**src/rtl/mem_wb_skid_reg.sv**
```systemverilog
// MEM/WB pipeline register with a 2-entry skid buffer, flush and a writeback forwarding tap.
// Optional performance counters are compiled in when MEM_WB_PERF_EN is defined.
module mem_wb_skid_reg #(
  parameter int unsigned DATA_W    = 32,
  parameter int unsigned WB_W      = 2,
  parameter int unsigned RA_W      = 5,
  parameter int unsigned REGWR_BIT = 1,
  parameter int unsigned M2R_BIT   = 0
) (
  input  logic              clk,
  input  logic              rst_n,
  input  logic              flush,
  input  logic              in_valid,
  output logic              in_ready,
  input  logic [WB_W-1:0]   wb_in,
  input  logic [RA_W-1:0]   rd_in,
  input  logic [DATA_W-1:0] addr_in,
  input  logic [DATA_W-1:0] rdata_in,
  output logic              out_valid,
  input  logic              out_ready,
  output logic [WB_W-1:0]   wb_out,
  output logic [RA_W-1:0]   rd_out,
  output logic [DATA_W-1:0] addr_out,
  output logic [DATA_W-1:0] rdata_out,
  output logic [DATA_W-1:0] wdata_out,
  output logic              fwd_en,
  output logic [RA_W-1:0]   fwd_rd,
`ifdef MEM_WB_PERF_EN
  output logic [31:0]       stall_cnt,
  output logic [31:0]       bubble_cnt,
  output logic [15:0]       flush_cnt,
`endif
  output logic [DATA_W-1:0] fwd_data
);

  typedef struct packed {
    logic [WB_W-1:0]   wb;
    logic [RA_W-1:0]   rd;
    logic [DATA_W-1:0] addr;
    logic [DATA_W-1:0] rdata;
  } entry_t;

  typedef enum logic [1:0] {StEmpty, StOne, StFull} state_e;

  state_e state_q, state_d;
  entry_t h_q, h_d;
  entry_t s_q, s_d;
  logic   in_ready_q, in_ready_d;

  entry_t in_beat;
  logic   accept;
  logic   pop;

  always_comb begin
    in_beat.wb    = wb_in;
    in_beat.rd    = rd_in;
    in_beat.addr  = addr_in;
    in_beat.rdata = rdata_in;
  end

  assign in_ready  = in_ready_q;
  assign out_valid = (state_q != StEmpty);
  assign accept    = in_valid & in_ready_q;
  assign pop       = out_valid & out_ready;

  always_comb begin
    state_d = state_q;
    h_d     = h_q;
    s_d     = s_q;
    if (flush) begin
      // Entry contents are left as-is; only occupancy matters once emptied.
      state_d = StEmpty;
    end else begin
      unique case (state_q)
        StEmpty: begin
          if (accept) begin
            state_d = StOne;
            h_d     = in_beat;
          end
        end
        StOne: begin
          if (accept && !pop) begin
            state_d = StFull;
            s_d     = in_beat;
          end else if (accept && pop) begin
            h_d     = in_beat;
          end else if (pop) begin
            state_d = StEmpty;
          end
        end
        StFull: begin
          if (pop) begin
            state_d = StOne;
            h_d     = s_q;
          end
        end
        default: state_d = StEmpty;
      endcase
    end
    in_ready_d = (state_d != StFull);
  end

  always_ff @(posedge clk) begin
    if (!rst_n) begin
      state_q    <= StEmpty;
      in_ready_q <= 1'b1;
      h_q        <= '0;
      s_q        <= '0;
    end else begin
      state_q    <= state_d;
      in_ready_q <= in_ready_d;
      h_q        <= h_d;
      s_q        <= s_d;
    end
  end

  assign wb_out    = h_q.wb;
  assign rd_out    = h_q.rd;
  assign addr_out  = h_q.addr;
  assign rdata_out = h_q.rdata;
  assign wdata_out = h_q.wb[M2R_BIT] ? h_q.rdata : h_q.addr;
  // x0 is hardwired to zero, so it is never a forwarding source.
  assign fwd_en    = out_valid & h_q.wb[REGWR_BIT] & (h_q.rd != '0);
  assign fwd_rd    = h_q.rd;
  assign fwd_data  = wdata_out;

`ifdef MEM_WB_PERF_EN
  logic [31:0] stall_cnt_q, stall_cnt_d;
  logic [31:0] bubble_cnt_q, bubble_cnt_d;
  logic [15:0] flush_cnt_q, flush_cnt_d;

  always_comb begin
    stall_cnt_d  = stall_cnt_q;
    bubble_cnt_d = bubble_cnt_q;
    flush_cnt_d  = flush_cnt_q;
    if (out_valid && !out_ready) stall_cnt_d = stall_cnt_q + 32'd1;
    if (!out_valid) bubble_cnt_d = bubble_cnt_q + 32'd1;
    if (flush) flush_cnt_d = flush_cnt_q + 16'd1;
  end

  always_ff @(posedge clk) begin
    if (!rst_n) begin
      stall_cnt_q  <= '0;
      bubble_cnt_q <= '0;
      flush_cnt_q  <= '0;
    end else begin
      stall_cnt_q  <= stall_cnt_d;
      bubble_cnt_q <= bubble_cnt_d;
      flush_cnt_q  <= flush_cnt_d;
    end
  end

  assign stall_cnt  = stall_cnt_q;
  assign bubble_cnt = bubble_cnt_q;
  assign flush_cnt  = flush_cnt_q;
`endif

endmodule

```
**config.mk**
```make
export PLATFORM = ihp-sg13g2
export DESIGN_NAME = mem_wb_skid_reg
export DESIGN_NICKNAME = d
export VERILOG_FILES = /design/src/rtl/mem_wb_skid_reg.sv
export SDC_FILE = /design/constraint.sdc
export NUM_CORES = 1
export LEC_CHECK = 0
export BUFFER_PORTS_ARGS = -buffer_cell sg13g2_buf_2
export CAP_MARGIN = 20
export CORE_AREA = 30 30 198 243
export CTS_CLUSTER_SIZE = 5
export DETAILED_ROUTE_END_ITERATION = 8
export DIE_AREA = 0 0 228 273
export PLACE_DENSITY = 0.67
export SLEW_MARGIN = 10
export SYNTH_ARGS = -nofsm -noshare
export SYNTH_HDL_FRONTEND = slang
export SYNTH_SLANG_ARGS = --single-unit
```
**constraint.sdc**
```tcl
create_clock -name clk -period 2.6 [get_ports clk]
set_clock_uncertainty 0.2 [all_clocks]
set_input_delay 0.26 -clock clk [delete_from_list [all_inputs] [get_ports clk]]
set_output_delay 0.26 -clock clk [all_outputs]
set_load 0.01 [all_outputs]
```
### After elaboration in Yosys (flattened, before gate mapping)

Cells that the tools add are included.

* equality and inequality tests: 7
* mux-type cells: 13
* bitwise gates (word level): 5
* reduce and logical (&&, ||, !) cells: 9

Operator list (count)
* 2-to-1 mux 71 bit: 4
* case mux 71 bit (3 select lines): 1
* 2-to-1 mux 32 bit: 1
* 2-to-1 mux 2 bit: 6
* inequality test 2 bit (second input constant): 5
* case mux 2 bit (3 select lines): 1
* AND reduction 6 bit: 1
* nonzero test 5 bit: 1
* AND 1 bit: 4
* AND reduction 3 bit: 1
* nonzero test 3 bit: 1
* == test 2 x 1 -> 1 bit (second input constant): 1
* == test 2 bit (second input constant): 1
* logical AND 1 bit: 2
* zero test 2 bit: 1
* nonzero test 2 bit: 1
* zero test 1 bit: 1
* inverter 1 bit: 1

* register bits after elaboration: 145
* output and inout bits: 143
* logic and storage cells: 44

### Longest topological paths before layout

Gate-level depths: netlist of run 1.

* depth in word-level cells: 8
* mapped depth: 7
* gate-level depth less buffers: 4

### Worst setup path after synthesis of run 1

Ideal clock, no wire load.

* path type: input -> register
* start point: input in_valid
* end point: register h_q, in the netlist addr_out[0]
* data arrival time: 0.954 ns
* setup slack: 1.307 ns
* stages: 7
* buffers on the path: 3
* path through: nand3b_1 o21ai_1 buf_2 nand2b_2 buf_8 buf_8 a221oi_1

* longest elaborated chain between the ends: 4

RTL lines
* from (decl): RTL line 13 `input logic in_valid,`
* AND 1 bit (*): RTL line 63 `assign accept = in_valid & in_ready_q;`
* logical AND 1 bit (on tied branches): RTL line 85, 82
* inequality test 2 bit (no line)
* AND reduction 6 bit (no line) (*)
* to (signal assigned): RTL line 107 `h_q <= '0;`
* to (signal assigned): RTL line 112 `h_q <= h_d;`
* to (decl): RTL line 46 `entry_t h_q, h_d;`

Every way passes the cells marked *; elsewhere a longest branch is shown, timed or not.
A chain may end at the register's enable or synchronous reset.

### Final worst setup path of run 1

* start point: register h_q, in the netlist wb_out[0]
* end point: output wdata_out[15]

* longest elaborated chain between the ends: 1

RTL lines
* 2-to-1 mux 32 bit: RTL line 121 `assign wdata_out = h_q.wb[M2R_BIT] ? h_q.rdata : h_q.addr;`
* to (decl): RTL line 25 `output logic [DATA_W-1:0] wdata_out,`

Every way passes these cells.

==> results of run 1 <==
[layer usage]
layer	share of wire (%)	wire, µm
Metal2	56	20300
Metal3	42	15300
Metal4	1.7	619
Metal5	0.0028	1
[registers in the layout, summed over array words and instances, names as in the netlist]
signal / flops
state_q: 2
in_ready: 1
wb_out: 2
fwd_rd: 5
s_q: 71
rdata_out: 32
addr_out: 32
[critical path, cell delays in order, from the launching register on]
cell      delay, ns
dfrbpq_1       0.29
buf_1          0.28
buf_1          0.24
buf_1          0.13
o21ai_1        0.09
buf_2          0.11
[Yosys cell counts (2+ instances only)]
library cell	instances
a21oi_1	72
a221oi_1	71
buf_1	74
buf_2	16
buf_8	16
dfrbpq_1	145
inv_1	73
mux2_1	71
nand2_1	105
nand2b_1	74
nand3b_1	2
nor2_1	72
nor2b_1	2
nor4_1	2
o21ai_1	35
[worst max-delay path by stage]
stage               depth (start not counted)  slack, ns             to       from
global placement                            7       0.72   rdata_out[0]   in_valid
finish                                      5       0.64  wdata_out[15]  wb_out[0]
detailed placement                          7       0.59   rdata_out[6]   in_valid
floorplan                                   7       1.31    addr_out[0]   in_valid
global route                                5       0.41  wdata_out[15]  wb_out[0]
CTS                                         5       0.53  wdata_out[15]  wb_out[0]
[cells by family (layout without fill, tap and decap cells)]
| logic type | Yosys count | in the layout | share of synthesized area (%) |
|---|---|---|---|
| AND/OR/NAND/NOR | 260 | 260 | 14.7 |
| buffers and inverters | 180 | 538 | 10.6 |
| AO/OA/AOI/OAI | 178 | 178 | 14.4 |
| flip-flops | 145 | 145 | 51.0 |
| multiplexers | 71 | 71 | 9.24 |
| other | 1 | 145 | 0.0521 |
| XOR/XNOR | 1 | 1 | 0.104 |
[layout make-up]
type / count / area [µm²]
tie cells: 145 / 1050
multi-input cells: 510 / 5360
repair buffers: 401 / 3970
clock inverters: 15 / 81.6
fillers: 1944 / 16000
inverters: 73 / 397
clock buffers: 49 / 1500
flip-flops and latches: 145 / 7100
[per-stage QoR]
step	setup WS [ns]	area [µm²]	instances	hold WS [ns]
6_report	0.642	19500	1338	0.0361
5_1_grt	0.414	19500	1338	0.0273
2_1_floorplan	1.31	15000	980	0.0821
4_1_cts	0.531	19500	1338	0.0204
3_3_place_gp	0.716	16700	1202	0.0918
3_5_place_dp	0.592	16700	1202	0.0954
[power by group]
| group | internal, mW | switching, mW |
|---|---|---|
| Clock | 1.84 | 0.805 |
| Sequential | 3.12 | 0.0401 |
| Combinational | 0.268 | 0.304 |
==> reports/metrics.yaml, run 1 <==
clk_latency_ns: 0.37
r2r_start: "state_q[1]"
powerDensity_nw_per_um2: 328
synthFlopType: "dfrbpq_1"
layout_commonest_cell: "buf_2"
cts_max_level: 5
use_metal4_pct: 0.142
viasPerCell: 5.27
ys.warnings.count: 1
rsz0062_at_grt: "false"
synth.distinct_cells: 21
timing.slew.headroom_pct: 86.8
post-route-util_pct: 54.9
pin_count: 219
diodes: 0
synth_seq_cells: 145
finalHoldViolCount: 0
critPathMaxFanout: 8
most-common-layout-cells: "220 x buf_2, 145 x dfrbpq_1, 145 x tiehi, 108 x buf_1, 105 x nand2_1"
hpwl_um: 29200
numPortBuffers: 218
worst_setup_path_start_kind: "flip-flop"
seq_area_frac_synth_pct: 51.0
cts_setup_buffers: 0
hp-class: "in -> reg"
drv_slew: 0
endpoint_kind: "output pin"
drt-wirelength-per-cell_um: 27.1
detail_route.first_pass.iterations: 4
yosys-top-cells-area: "dfrbpq_1 51%, mux2_1 9.2%, a221oi_1 7.4%"
outcome: "finished with violations"
grt_use_metal3_pct: 11.8
die_width_um: 228
ant_nets: 0
route.vias.total: 7052
arrival_ns: 1.50
cts_tree: "done"
min-delay-start: "rst_n"
cts_sinks: 145
track_usage_pct: 7.70
gr-max-usage-layer: "Metal2"
taps: 0
place_congestion: 0.555
worstMarginPinSlew_ns: 0.331
metal2_usage_pct: 19.8
rr_worst_depth: 6
tritoncts.num_buffers: 49
rr_endpoint: "rdata_out[30]"
violations: "fanout limit"
finalSetupViolCount: 0
cts_hold_buffers: 72
start_util_pct: 39.3
clockBufferDepth: 3
fin_crit_sh_pct: 75.3
fin_setup_tns_ns: 0
fin_crit_ns: 1.96
finalPower_mw: 6.38
grt_max_degree: 17
rrSetupSlack_ns: 0.70
antenna_found_initial: 0
drtIter0Drc: 294
grt_pass1_wl_um: 53300
min_to: "addr_out[28]"
nets: 1401
syn_inst: 836
avgSynthCellArea_um2: 16.7
drc_errors: 0
ctsResizeCount: 0
leakagePower_nw: 1130
fp-row-count: 56
synth_top_cell_by_area: "dfrbpq_1"
fmax_ghz: 0.511
grt_pass1_vias: 7413
drv_cap: 0
die-height_um: 273
critPathRequiredTime_ns: 2.14
core-area_um2: 35500
clk_pin_slew_ns: 0.03
synth_area_um2: 13900
wirelength_um: 36200
cts-root-buf: "buf_8"
min_delay_path_depth: 3
ir_drop_mv: 9.58
overflow: 0
area_growth_syn_to_layout_pct: 39.6
die_area_um2: 62200
path_class: "reg -> out"
drive_above_1_share_pct: 20.3
fanout_violations: 1
yosysTopAreaCellShare_pct: 51.0
(Power assumes the default switching activity.)
==> run 2: changes to the inputs <==
- clock period: 2.6 -> 2.03 ns (I/O delays scaled with it)
==> run 2 against run 1 <==
  * The flow still finishes with violations (fanout limit)
  * Critical path depth unchanged
  * Clock power increased by 28%
  * Sequential share of layout area fell by 0.32 points
  * Sequential power grew 28%
  * Flip-flop and latch count unchanged
  * Die area did not move
  * Clock-buffer cell count is the same
  * Final area grew 0.88%
  * First-iteration DRC count rose by 27%
  * Global-route usage about the same
  * Critical path type unchanged
  * Critical endpoint is now fwd_data[18]
  * Largest power group unchanged
==> reports/metrics.yaml, run 2 (synthesis gave the netlist of run 1 again) <==
numPortBuffers: 218  # unchanged
outcome: "finished with violations"
leakagePower_nw: 1130  # -0.36%
area_growth_syn_to_layout_pct: 40.9
fin_crit_ns: 1.75
fin_crit_sh_pct: 86.3
finalPower_mw: 8.18  # +28%
dpl_worst_slack_ns: 0.376  # -0.216 ns
ant_nets: 0  # unchanged
layout_commonest_cell: "buf_2"
fin_setup_tns_ns: 0  # unchanged
critical-path-top-delay-family: "buffers and inverters"
tritoncts.num_buffers: 49  # unchanged
fmax_ghz: 0.571
track_usage_pct: 7.66  # -0.044 points
slowest_delay_ns: 0.23  # -0.06 ns
ir_drop_mv: 5.47  # -43%
hpwl_um: 29100  # -0.56%
ctsResizeCount: 0  # unchanged
clockBufferDepth: 3  # unchanged
overflow: 0  # unchanged
pin_count: 219  # unchanged
largest_register: "s_q"
viasPerCell: 5.30  # +0.49%
drc_errors: 0  # unchanged
clk_pin_slew_ns: 0.03  # about the same
grt_pass1_vias: 7450  # +0.50%
arrival_ns: 1.35  # -0.15 ns
hp-class: "reg -> reg"
endpoint_kind: "output pin"
place_area_um2: 16800  # +0.63%
place_inst: 1209  # +0.58%
worstMarginPinSlew_ns: 0.272  # -0.0590 ns
powerDensity_nw_per_um2: 416  # +27%
cts-root-buf: "buf_8"
place_congestion: 0.556  # +0.18%
design_area_um2: 19600  # +0.88%
post-route-util_pct: 55.4  # +0.48 points
clk_latency_ns: 0.37  # about the same
hold_slack_ns: 0.0995  # +0.0633 ns
grt_max_degree: 17  # unchanged
fp-row-count: 56  # unchanged
finalHoldViolCount: 0  # unchanged
drt-wirelength-per-cell_um: 26.5  # -2.0%
cts_tree: "done"
antenna_found_initial: 0  # unchanged
crit_path_frequent_cell: "buf_1"
cts_sinks: 145  # unchanged
core-area_um2: 35500  # unchanged
cp_slowest_cell: "dfrbpq_1"
nets: 1412  # +0.79%
finalSetupViolCount: 0  # unchanged
finalNonFillerCells: 1349  # +0.82%
most-common-layout-cells: "232 x buf_2, 145 x dfrbpq_1, 145 x tiehi, 105 x nand2_1, 101 x buf_1"
timing.slew.headroom_pct: 89.2  # +2.4 points
drtIter0Drc: 373  # +27%
path_class: "reg -> out"
wirelength_um: 35800  # -1.2%
drv_slew: 0  # unchanged
diodes: 0  # unchanged
violations: "fanout limit"
route.vias.total: 7145  # +1.3%
worst_slack_ns: 0.279  # -0.363 ns
die_width_um: 228  # unchanged
die-height_um: 273  # unchanged
drive_above_1_share_pct: 21.1  # +0.87 points
drv_cap: 0  # unchanged
crit_chain: "buf_1, buf_1, nand2_1, o21ai_1, buf_2"
critPathMaxFanout: 8  # unchanged
rsz0062_at_grt: "false"
cts_max_level: 5  # unchanged
grt_pass1_wl_um: 53000  # -0.50%
fanout_violations: 1  # unchanged
die_area_um2: 62200  # unchanged
cp_num_buf_inv: 3  # -1
taps: 0  # unchanged
worst_setup_path_start_kind: "flip-flop"
critPathRequiredTime_ns: 1.63  # -0.51 ns
detail_route.first_pass.iterations: 4  # unchanged
start_util_pct: 39.3  # unchanged
largest_reg_flops: 71  # unchanged
-- run 2: cell types whose count changed in the layout (fill, tap and decap cells not counted), sizes merged --
cell | before | now
buf | 378 | 385
dlygate4sd3 | 72 | 76
-- run 2: power by group --
group          internal (mW)  total (mW)  switching, mW
Combinational          0.352       0.747          0.394
Clock                   2.36        3.38           1.03
Sequential              4.00        4.05         0.0470
-- run 2: worst paths after layout --
check | startpoint | to | slack, ns | cells after the start
setup / recovery | wb_out[0] | fwd_data[18] | 0.28 | 5
hold / removal | s_q[16] | s_q[16] | 0.1 | 2
setup reg to reg | state_q[1] | s_q[37] | 0.43 | 7
hold reg to reg | s_q[16] | s_q[16] | 0.1 | 2
-- run 2: area by class of cell --
| type | count | area [µm²] |
|---|---|---|
| tie cells | 145 | 1050 |
| inverters | 73 | 397 |
| multi-input cells | 510 | 5360 |
| repair buffers | 412 | 4140 |
| clock inverters | 15 | 81.6 |
| clock buffers | 49 | 1500 |
| flip-flops and latches | 145 | 7100 |
| fillers | 1922 | 15800 |
-- run 2: what timing repair did --
item                      CTS  global route
hold endpoints to repair  145             0
hold buffers               76             0
setup buffers               0             0
-- run 2: routing by layer --
metal	vias to the layer above	global-route usage, %	wire length, µm
Metal1	3770	-	-
Metal2	3267	19.6	19800
Metal3	108	11.8	15300
Metal4	0	0	630
Metal5	-	0	0
-- run 2: worst min-delay path, delay by kind of cell, from the launching register on --
family / cells / cell delay [ns]
AO/OA/AOI/OAI: 1 / 0.05
AND/OR/NAND/NOR: 1 / 0.04
flip-flops: 1 / 0.17
